[config.mk]
export PLATFORM = ihp-sg13g2
export DESIGN_NAME = gbuf_acc_drain
export DESIGN_NICKNAME = d
export VERILOG_FILES = /design/src/rtl/gbuf_acc_drain.sv
export SDC_FILE = /design/constraint.sdc
export NUM_CORES = 1
export LEC_CHECK = 0
export ABC_CLOCK_PERIOD_IN_PS = 1850
export BUFFER_PORTS_ARGS = -buffer_cell sg13g2_buf_4
export CAP_MARGIN = 10
export CORE_UTILIZATION = 50
export DETAILED_ROUTE_END_ITERATION = 6
export MAX_ROUTING_LAYER = Metal4
export PLACE_DENSITY_LB_ADDON = 0.15
export SYNTH_ARGS = -nofsm -noshare
export SYNTH_HDL_FRONTEND = slang
export SYNTH_SLANG_ARGS = --single-unit
[constraint.sdc]
create_clock -name clk -period 1.85 [get_ports clk]
set_clock_uncertainty 0.05 [all_clocks]
set_input_delay 0.2775 -clock clk [delete_from_list [all_inputs] [get_ports clk]]
set_output_delay 0.2775 -clock clk [all_outputs]
set_load 0.005 [all_outputs]
[src/rtl/gbuf_acc_drain.sv]
// Drains a contiguous range of the accumulating global buffer onto a valid/ready stream,
// optionally zeroing each entry after it is read.
module gbuf_acc_drain #(
  parameter int unsigned ADDR_BITS = 8,
  parameter int unsigned DATA_BITS = 128
) (
  input  logic                 clk,
  input  logic                 rst_n,
  input  logic                 start,
  input  logic [ADDR_BITS-1:0] base_addr,
  input  logic [ADDR_BITS:0]   count,
  input  logic                 clear_en,
  output logic                 busy,
  output logic                 done,
  output logic                 ram_en,
  output logic                 wr_en,
  output logic                 acc_mode,
  output logic [ADDR_BITS-1:0] index,
  output logic [DATA_BITS-1:0] ram_wdata,
  input  logic [DATA_BITS-1:0] ram_rdata,
  output logic                 out_valid,
  input  logic                 out_ready,
  output logic [DATA_BITS-1:0] out_data
);

  typedef enum logic [1:0] {StIdle, StRd, StCap, StFlush} state_e;

  state_e               state_q, state_d;
  logic [ADDR_BITS-1:0] ptr_q, ptr_d;
  logic [ADDR_BITS:0]   rem_q, rem_d;
  logic                 clr_q, clr_d;
  logic                 zero_done_q, zero_done_d;
  logic                 rd_pend_q;

  logic [DATA_BITS-1:0] fifo_q [2];
  logic                 wptr_q, rptr_q;
  logic [1:0]           cnt_q;

  logic       push, pop, credit, issue_rd, flush_ok;
  logic [1:0] occ_next;

  assign out_valid = (cnt_q != 2'd0);
  assign out_data  = out_valid ? fifo_q[rptr_q] : '0;
  assign push      = rd_pend_q;
  assign pop       = out_valid && out_ready;

  // A same-cycle pop frees its slot, which keeps back-to-back reads at one per cycle.
  assign occ_next = cnt_q - {1'b0, pop};
  assign credit   = (occ_next + {1'b0, rd_pend_q}) < 2'd2;
  assign issue_rd = (state_q == StRd) && credit;
  assign flush_ok = (state_q == StFlush) && !rd_pend_q && (cnt_q == 2'd0);

  always_ff @(posedge clk or negedge rst_n) begin
    if (!rst_n) begin
      state_q <= StIdle;
    end else begin
      state_q <= state_d;
    end
  end

  always_comb begin
    state_d     = state_q;
    ptr_d       = ptr_q;
    rem_d       = rem_q;
    clr_d       = clr_q;
    zero_done_d = 1'b0;
    unique case (state_q)
      StIdle: begin
        if (start) begin
          if (count != '0) begin
            state_d = StRd;
            ptr_d   = base_addr;
            rem_d   = count;
            clr_d   = clear_en;
          end else begin
            zero_done_d = 1'b1;
          end
        end
      end
      StRd: begin
        if (credit) begin
          ptr_d = ptr_q + ADDR_BITS'(1);
          rem_d = rem_q - (ADDR_BITS+1)'(1);
          if (clr_q) begin
            state_d = StCap;
          end else if (rem_q == (ADDR_BITS+1)'(1)) begin
            state_d = StFlush;
          end
        end
      end
      StCap: begin
        state_d = (rem_q != '0) ? StRd : StFlush;
      end
      StFlush: begin
        if (flush_ok) begin
          state_d = StIdle;
        end
      end
      default: state_d = StIdle;
    endcase
  end

  always_comb begin
    busy      = (state_q != StIdle);
    done      = flush_ok || zero_done_q;
    ram_en    = 1'b0;
    wr_en     = 1'b0;
    acc_mode  = 1'b0;
    index     = '0;
    ram_wdata = '0;
    unique case (state_q)
      StRd: begin
        ram_en = credit;
        index  = credit ? ptr_q : '0;
      end
      StCap: begin
        // ptr has already advanced past the entry just read.
        ram_en = 1'b1;
        wr_en  = 1'b1;
        index  = ptr_q - ADDR_BITS'(1);
      end
      default: ;
    endcase
  end

  always_ff @(posedge clk or negedge rst_n) begin
    if (!rst_n) begin
      ptr_q       <= '0;
      rem_q       <= '0;
      clr_q       <= 1'b0;
      zero_done_q <= 1'b0;
      rd_pend_q   <= 1'b0;
    end else begin
      ptr_q       <= ptr_d;
      rem_q       <= rem_d;
      clr_q       <= clr_d;
      zero_done_q <= zero_done_d;
      rd_pend_q   <= issue_rd;
    end
  end

  always_ff @(posedge clk or negedge rst_n) begin
    if (!rst_n) begin
      fifo_q[0] <= '0;
      fifo_q[1] <= '0;
      wptr_q    <= 1'b0;
      rptr_q    <= 1'b0;
      cnt_q     <= 2'd0;
    end else begin
      if (push) begin
        fifo_q[wptr_q] <= ram_rdata;
        wptr_q         <= ~wptr_q;
      end
      if (pop) begin
        rptr_q <= ~rptr_q;
      end
      cnt_q <= cnt_q + 2'(push) - 2'(pop);
    end
  end

endmodule

==> summary.txt, run 1 <==
STA
  – TNS Setup: 0 ps
  – Achievable clock frequency: 590 MHz
  – RSZ-0062 raised after global routing: no
  – Slew Limit Fails: 0
  – Max-fanout violation count: 0
  – Setup Viol. Count Final: 0
  – Final worst-path cycle share: 91.7%
  – Final worst path period need: 1700 ps
  – Slew @ Worst Pin: 453 ps
  – Slew HR: 81.9%
  – Final hold vios: 0

Floorplan
  – Tap cells: 0
  – Die Wd: 260 um
  – Initial Util: 50.5%
  – I/O Pins: 420
  – Core box area: 0.0500 sq mm
  – Rows: 59
  – Die height: 260 um
  – Die area: 0.0674 sq mm

Power
  – Max IR drop VDD: 17.4 mV
  – Cell Pwr Density: 926 mW/mm^2
  – LEAKAGE: 1380 nW

Setup path
  – Worst Path Arrival: 1370 ps
  – Startpoint types: flip-flop
  – Crit Path Class: reg2out
  – Worst Path Max Fanout: 8
  – Endpoint class of the critical path: output port
  – CP Data Required Time: 1520 ps

Synth
  – Synth warn: 1
  – #FFs+latches synth: 282
  – Synth unique cells: 33
  – Cell area after synthesis: 0.0252 sq mm
  – Area contributors post-synth: dfrbpq_1, mux2_1, buf_1, a21oi_1, nand2b_1
  – Synth cell count leaders: dfrbpq_1, mux2_1, buf_1, nand2_1
  – Post-synth top flop: dfrbpq_1
  – Most common cell in the synthesized netlist: dfrbpq_1
  – Share of the synthesized area in the top cell type: 54.7%
  – Synth area leader: dfrbpq_1
  – Mapped Cells: 1329
  – Post-synthesis sequential area ratio: 54.7%
  – Mean Syn Cell Area: 19.0 sq um

Final layout
  – Area grow syn2layout: 28.2%
  – Share of layout cells above drive strength 1: 22.3%
  – Fillers: 2358
  – Ant diodes: 0
  – Fin nets: 1923
  – Fin cells: 1776
  – Final Util: 64.7%

Clocking
  – CTS tree: done
  – Clock slew at reported path FFs: 30 ps
  – Worst skew pair latency: 300 ps
  – Num CTS Buffers: 45
  – Clock root cell: buf_8
  – Hold buffer count at cts: 0
  – Worst-case clock buffer depth: 3
  – # clock sinks: 282
  – H-tree Lvls: 3

GRT
  – Vias in the first global route: 11000
  – Largest net degree at the start of global routing: 9
  – Global-route wire length before repair: 81700 um
  – GRT Overall Usage: 14.2%
  – Antenna violations before repair: 0
  – Congestion Overflow GR: 0

Detailed routing
  – Detailed Route Iter0 Violations: 435
  – Vias: 10000
  – DRC violation count after routing: 0
  – Antenna Nets Post-Route: 0
  – Pre-antenna DRT Iters: 4
  – Total Wirelength: 53900 um
  – Detail-routed via count per cell: 5.66
  – Routed wire per std cell: 30.3 um

Min path
  – Hold Crit Class: in2reg

Place
  – Gp weighted congestion: 0.726
  – Post-DP HPWL: 43400 um
  – # port buffers: 290
  – Dpl cells: 1725

Run status
  – Status: finished, final reports clean

Job
  – Max Cap Viol: 0
==> cell usage in the layout, fill, tap and decap left out, drive strengths merged, types with 6 or more instances in the layout <==
cell type	netlist	layout
nand3	11	11
a21oi	140	140
or2	7	7
nor2b	8	8
nand2	146	146
nor2	11	11
o21ai	32	32
inv	20	20
nor3	6	6
tielo	1	129
buf	221	540
mux2	261	261
nand2b	140	140
a22oi	16	16
a21o	10	10
dfrbpq	282	282
==> per-stage QoR <==
step / power (mW) / worst slack, ps / instance area (sq um) / hold WS, ps
after floorplan: 19.8 / 606 / 26200 / 216
after global placement: 24.5 / 288 / 30200 / 226
after detailed placement: 24.7 / 249 / 30200 / 233
after CTS: 30.1 / 23.5 / 32300 / 82.0
after global routing: 31.5 / 0.664 / 32400 / 78.8
final: 30.0 / 154 / 32400 / 110
==> final timing paths <==
kind	startpoint	endpoint	slack, ps	cells after the start
setup / recovery	rptr_q$_DFFE_PN0P_	out_data[43]	150	7
hold / removal	base_addr[0]	ptr_q[0]$_DFFE_PN0P_	110	3
setup reg to reg	push$_DFF_PN0_	ptr_q[0]$_DFFE_PN0P_	450	7
hold reg to reg	wptr_q$_DFFE_PN0P_	wptr_q$_DFFE_PN0P_	230	1
max in group asynchronous	rst_n	fifo_q[13]$_DFFE_PN0P_	950	4
min in group asynchronous	rst_n	rem_q[5]$_DFFE_PN0P_	160	1
==> kinds of logic after synthesis <==
| kind of cell | count (synthesis) | share of synthesized area, % |
|---|---|---|
| AOI/OAI and AO/OA | 198 | 7.37 |
| other | 1 | 0.0288 |
| xor gates and xnor gates | 3 | 0.173 |
| DFF | 282 | 54.7 |
| muxes | 261 | 18.8 |
| and+or+nand+nor | 343 | 11.5 |
| buffers and inverters | 241 | 7.46 |
==> what timing repair did <==
action / CTS / global route
resized for setup: 1 / 10
setup buffers: 1 / 0
setup endpoints to repair: 6 / 15
==> sequential cells by signal (all words and copies together) (netlist names) <==
signal	count
push	1
rem_q	9
cnt_q	2
fifo_q	256
ptr_q	8
state_q	2
wptr_q	1
clr_q	1
rptr_q	1
zero_done_q	1
==> routing by layer <==
layer | track usage, % | vias up | wire (um)
Metal5 | - | - | 0
Metal1 | - | 5356 | -
Metal2 | 24.5 | 4604 | 28500
Metal4 | 0.0892 | 0 | 493
Metal3 | 17.0 | 84 | 24800
==> layout make-up <==
cell class,count,area (sq um),area share (%)
multi-input combinational,805,9560,29.5
clock buffer,50,2070,6.40
sequential,282,13800,42.7
timing repair buffer,490,5870,18.1
inverter,20,111,0.342
tie,129,936,2.89
==> power breakdown <==
group	switching [mW]	total (mW)	internal (mW)
clock	1.78	5.34	3.56
combinational	4.58	10.9	6.36
sequential	1.13	13.7	12.5
total	7.49	30.0	22.5
==> critical path: stages (launching register included) <==
cell and delay, ps:
dfrbpq_1 220, buf_8 110, buf_1 150, buf_1 140, buf_1 170, nand2_1 80
a21oi_1 90, buf_4 120
Power figures use the tool's default switching activity.
==> inputs of run 2 (changes only) <==
- CORE_MARGIN: unset -> 25
==> run 2 against run 1 <==
  * Register-to-register slack lost 40 ps
  * Design area about the same
  * Utilization is essentially flat
  * Total power is 0.25% higher
  * Worst hold slack better by 5.9 ps
  * Sequential share of layout area hardly changed
  * Via count decreased by 0.70%
  * Final cell count stayed put
  * Non-clock buffer count unchanged
  * Setup slack lost 24 ps
  * Clock power is essentially flat
  * Flip-flop and latch count did not move
  * Highest routed layer unchanged
==> summary.txt, run 2 (synthesized netlist as in run 1, its figures left out) <==
Place
  – Pre-CTS setup slack: 206 ps
  – # port buffers: 290
  – Dpl cells: 1724
  – Gp weighted congestion: 0.711
  – Post-DP HPWL: 46400 um

Power
  – Cell Pwr Density: 928 mW/mm^2
  – Sequential share of power: 45.5%
  – Psw: 7.52 mW
  – Comb pwr share: 36.7%
  – Switching share of power: 25.0%
  – Max IR drop VDD: 16.1 mV
  – LEAKAGE: 1380 nW
  – P_int: 22.5 mW
  – Clock power frac: 17.8%

Final layout
  – Commonest non-fill, non-tap cell in the layout: buf_4
  – Most frequent cells in the layout: buf_4, dfrbpq_1, mux2_1
  – Max reg flops: 256
  – Fillers: 2349
  – Ant diodes: 0
  – Fin cells: 1776
  – Area grow syn2layout: 28.2%
  – Seq. cell area: 0.0138 sq mm
  – Fin nets: 1923
  – Biggest register: fifo_q
  – Largest regs: fifo_q: 256 flops, rem_q: 9 flops, ptr_q: 8 flops
  – Area of the multi-input gates: 0.00955 sq mm
  – Final Util: 64.7%
  – Share of layout cells above drive strength 1: 21.7%

Floorplan
  – I/O Pins: 420
  – Initial Util: 50.5%
  – Tap cells: 0
  – Die height: 275 um
  – Rows: 59
  – Core box area: 0.0500 sq mm
  – Die Wd: 275 um
  – Die area: 0.0755 sq mm

Clocking
  – # clock sinks: 282
  – Clock slew at reported path FFs: 30 ps
  – CTS tree: done
  – Worst-case clock buffer depth: 3
  – Clock root cell: buf_8
  – Worst skew pair latency: 300 ps
  – H-tree Lvls: 3
  – Num CTS Buffers: 45

STA
  – Final worst-path cycle share: 93.0%
  – Achievable clock frequency: 581 MHz
  – Slew Limit Fails: 0
  – RSZ-0062 raised after global routing: no
  – Slew @ Worst Pin: 411 ps
  – TNS Setup: 0 ps
  – Final worst path period need: 1720 ps
  – Max-fanout violation count: 0
  – Slew HR: 83.6%
  – Setup Viol. Count Final: 0
  – Final hold vios: 0
  – Final hold slack: 116 ps
  – Worst setup margin: 129 ps

GRT
  – Metal4 usage: 0%
  – Largest net degree at the start of global routing: 9
  – Grt Metal2 use: 23.4%
  – Antenna violations before repair: 0
  – Global-route wire length before repair: 83200 um
  – Vias in the first global route: 10900
  – Metal3 usage: 15.4%
  – GRT Overall Usage: 13.1%
  – Busiest grt layer: Metal2
  – Congestion Overflow GR: 0

Detailed routing
  – Detailed Route Iter0 Violations: 491
  – Routed wire per std cell: 31.9 um
  – Total Wirelength: 56600 um
  – Vias: 9974
  – Antenna Nets Post-Route: 0
  – Detail-routed via count per cell: 5.62
  – DRC violation count after routing: 0
  – Pre-antenna DRT Iters: 4

Setup path
  – Worst R2R Path Depth: 6
  – Startpoint types: flip-flop
  – CP Data Required Time: 1520 ps
  – Crit Path Class: reg2out
  – Endpoint class of the critical path: output port
  – Worst Path Max Fanout: 8
  – Worst Path Arrival: 1390 ps

Min path
  – Hold Crit Class: in2reg
  – Min-Delay Path Depth: 3

Job
  – Max Cap Viol: 0

Run status
  – Status: finished, final reports clean
-- run 2: critical path, cell delays in order, from the launching register on --
cell,delay (ps)
dfrbpq_1,230
nand2b_2,170
a21oi_1,130
nand2_2,110
buf_1,130
and2_1,90
o21ai_1,110
buf_4,130
-- run 2: path summary, 6_finish.rpt --
kind | from | to | slack [ps]
min in group asynchronous | rst_n | fifo_q[59]$_DFFE_PN0P_ | 280
max reg2reg | push$_DFF_PN0_ | rem_q[1]$_DFFE_PN0P_ | 410
max in group asynchronous | rst_n | fifo_q[65]$_DFFE_PN0P_ | 950
min reg2reg | wptr_q$_DFFE_PN0P_ | wptr_q$_DFFE_PN0P_ | 240
min | start | state_q[0]$_DFFE_PN0P_ | 120
max | state_q[1]$_DFFE_PN0P_ | index[2] | 130
-- run 2: layer usage --
layer   part of all wire [%]  wire length (um)  vias up
Metal5                     0                 0        -
Metal4                   1.2               654        0
Metal3                    44             25100      117
Metal2                    55             30900     4508
Metal1                     -                 -     5349
-- run 2: final cells by class --
type | instances | area share (%)
flip-flops and latches | 282 | 42.7
multi-input cells | 805 | 29.5
repair buffers | 490 | 18.2
clock buffers | 50 | 6.40
tie cells | 129 | 2.89
inverters | 20 | 0.342
-- run 2: power groups by stage --
stage	Sequential, mW	Combinational, mW	Clock, mW
2_1_floorplan	13.3	6.55	0
6_report	13.7	11.0	5.33
4_1_cts	13.7	11.1	5.38
5_1_grt	13.9	12.1	5.60
3_5_place_dp	13.7	11.1	0
3_3_place_gp	13.7	10.9	0
-- run 2: what timing repair did --
action / in CTS / in global routing
hold buffers: 0 / 0
setup buffers: 0 / 2
gates cloned: 0 / 0
endpoints found under the setup margin: 3 / 19
gates resized for setup: 1 / 4
pin swaps: 0 / 1
-- run 2: stage by stage --
stage	total power [mW]	instance area [sq um]
floorplan	19.8	26200
global placement	24.6	30300
detailed placement	24.8	30300
CTS	30.2	32300
global route	31.6	32400
finish	30.0	32400
==> inputs of run 3 (changes only) <==
- ABC_AREA: unset -> 1
==> run 3 against run 2 <==
  * Die area is 1.0% higher
  * Global-route usage up 0.62 points
  * Sequential share of layout area shrank 0.93 points
  * Combinational power decreased by 5%
  * Design area rose by 2.2%
  * Via count rose by 25%
  * Register-to-register slack got worse by 150 ps
  * Critical path type unchanged
  * Largest power group unchanged
==> summary.txt, run 3 <==
Clocking
  – Clock root cell: buf_8
  – CTS tree: done
  – Worst skew pair latency: 300 ps
  – Worst-case clock buffer depth: 3
  – # clock sinks: 282
  – Num CTS Buffers: 45
  – H-tree Lvls: 3
  – Hold buffer count at cts: 0
  – Clock slew at reported path FFs: 30 ps

Place
  – Post-DP HPWL: 48700 um
  – Gp weighted congestion: 0.714
  – Dpl cells: 2219
  – # port buffers: 290

Final layout
  – Fin nets: 2419
  – Commonest non-fill, non-tap cell in the layout: o21ai_1
  – Fillers: 2574
  – Ant diodes: 0
  – Area grow syn2layout: 29.5%
  – Most frequent cells in the layout: o21ai_1, nand2_1, buf_4
  – Fin cells: 2272
  – Share of layout cells above drive strength 1: 18.3%
  – Seq. cell area: 0.0138 sq mm
  – Max reg flops: 256
  – Biggest register: fifo_q
  – Area of the multi-input gates: 0.00835 sq mm
  – Largest regs: fifo_q: 256 flops, rem_q: 9 flops, ptr_q: 8 flops

GRT
  – Largest net degree at the start of global routing: 9
  – Vias in the first global route: 12900
  – GRT Overall Usage: 13.8%
  – Congestion Overflow GR: 0
  – Antenna violations before repair: 0
  – Global-route wire length before repair: 89800 um

Setup path
  – Startpoint types: flip-flop
  – Crit Path Class: reg2out
  – Worst Path Max Fanout: 6
  – CP Data Required Time: 1520 ps
  – Worst R2R Setup Slack: 260 ps
  – Worst Path Arrival: 1470 ps
  – Endpoint class of the critical path: output port

STA
  – Slew Limit Fails: 0
  – Achievable clock frequency: 557 MHz
  – Final worst path period need: 1800 ps
  – Slew HR: 82.3%
  – Max-fanout violation count: 0
  – Final hold slack: 82.2 ps
  – Setup Viol. Count Final: 0
  – RSZ-0062 raised after global routing: yes
  – Final hold vios: 0
  – Final worst-path cycle share: 97.1%
  – Slew @ Worst Pin: 443 ps

Floorplan
  – Rows: 59
  – Die Wd: 276 um
  – Die area: 0.0762 sq mm
  – Tap cells: 0
  – Initial Util: 50.8%
  – Die height: 276 um
  – Core box area: 0.0503 sq mm
  – I/O Pins: 420

Synth
  – Cell area after synthesis: 0.0256 sq mm
  – Share of the synthesized area in the top cell type: 54.1%
  – Mean Syn Cell Area: 14.3 sq um
  – Post-synth top flop: dfrbpq_1
  – Synth unique cells: 25
  – Synth area leader: dfrbpq_1
  – #FFs+latches synth: 282
  – Most common cell in the synthesized netlist: o21ai_1
  – Mapped Cells: 1785
  – Area contributors post-synth: dfrbpq_1, o21ai_1, nand2_1, buf_1, inv_1
  – Synth warn: 1
  – Synth cell count leaders: o21ai_1, nand2_1, inv_1, dfrbpq_1, buf_1
  – Post-synthesis sequential area ratio: 54.1%

Detailed routing
  – Vias: 12500
  – Total Wirelength: 59800 um
  – Detail-routed via count per cell: 5.50
  – Routed wire per std cell: 26.3 um
  – DRC violation count after routing: 0
  – Antenna Nets Post-Route: 0
  – Pre-antenna DRT Iters: 5
  – Detailed Route Iter0 Violations: 763

Job
  – Max Cap Viol: 0

Power
  – Max IR drop VDD: 13.3 mV
  – LEAKAGE: 1310 nW
  – Cell Pwr Density: 888 mW/mm^2

Min path
  – Hold Crit Class: in2reg

Run status
  – Status: finished, final reports clean
==> run 3: cell types whose count changed in the layout (fill, tap and decap cells not counted), sizes merged, moves of 22 or more <==
cell    delta
nand3     +22
buf       +62
nand2b   -136
inv      +268
mux2     -260
o21ai    +375
nand2    +190
==> run 3: path summary, 6_finish.rpt <==
check,start,to,cells after the start
worst max-delay path,cnt_q[0]$_DFF_PN0_,index[1],8
worst min-delay path,start,zero_done_q$_DFF_PN0_,3
worst max register to register,cnt_q[0]$_DFF_PN0_,ptr_q[1]$_DFFE_PN0P_,11
worst min register to register,wptr_q$_DFFE_PN0P_,wptr_q$_DFFE_PN0P_,1
max in group asynchronous,rst_n,fifo_q[188]$_DFFE_PN0P_,4
min in group asynchronous,rst_n,ptr_q[6]$_DFFE_PN0P_,2
==> run 3: what timing repair did <==
| action | in CTS | in global routing |
|---|---|---|
| pin swaps | 5 | 6 |
| gates resized for setup | 5 | 11 |
| setup endpoints to repair | 7 | 56 |
| setup buffers | 2 | 1 |
==> run 3: kinds of logic (layout without fill, tap and decap cells) <==
kind of cell | count (synthesis) | after routing | synth area share [%]
XOR/XNOR | 11 | 11 | 0.625
flip-flops | 282 | 282 | 54.1
AO/OA/AOI/OAI | 544 | 544 | 19.3
multiplexers | 1 | 1 | 0.0710
other | 1 | 129 | 0.0284
AND/OR/NAND/NOR | 415 | 415 | 12.6
buffers and inverters | 531 | 890 | 13.3
==> run 3: stage by stage <==
step | instance area (sq um) | TNS [ps] | util [%] | total power, mW | setup slack, ps
final | 33100 | 0 | 65.8 | 29.4 | 54.0
after global routing | 33100 | -366 | 65.8 | 31.1 | -77.3
after CTS | 33100 | 0 | 65.7 | 29.5 | 1.84
after detailed placement | 31000 | 0 | 61.5 | 24.0 | 132
after global placement | 30900 | 0 | 61.5 | 23.7 | 214
after floorplan | 26500 | 0 | - | 18.4 | 488
==> run 3: per-layer routing <==
layer | global-route usage, % | up-vias | wire length, um
Metal2 | 25.0 | 5711 | 33000
Metal1 | - | 6612 | -
Metal5 | - | - | 0
Metal4 | 0 | 0 | 760
Metal3 | 15.7 | 168 | 26000
==> run 3: where the power goes <==
group / internal [mW] / switching (mW)
Combinational: 4.97 / 5.57
Sequential: 12.4 / 1.05
Clock: 3.56 / 1.82
Total: 20.9 / 8.44
==> run 3: layout make-up <==
type / count / share of cell area (%)
flip-flops and latches: 282 / 41.8
multi-input cells: 971 / 25.2
repair buffers: 552 / 19.2
clock buffers: 50 / 6.26
inverters: 288 / 4.74
tie cells: 129 / 2.83
==> run 3: worst max-delay path, cell delays in order, from the launching register on <==
cell and delay [ps]:
dfrbpq_2 200, nor2_2 70, nor3_2 150, xnor2_1 130, nand2_1 70, nand3_1 150
buf_2 150, o21ai_1 120, buf_4 120
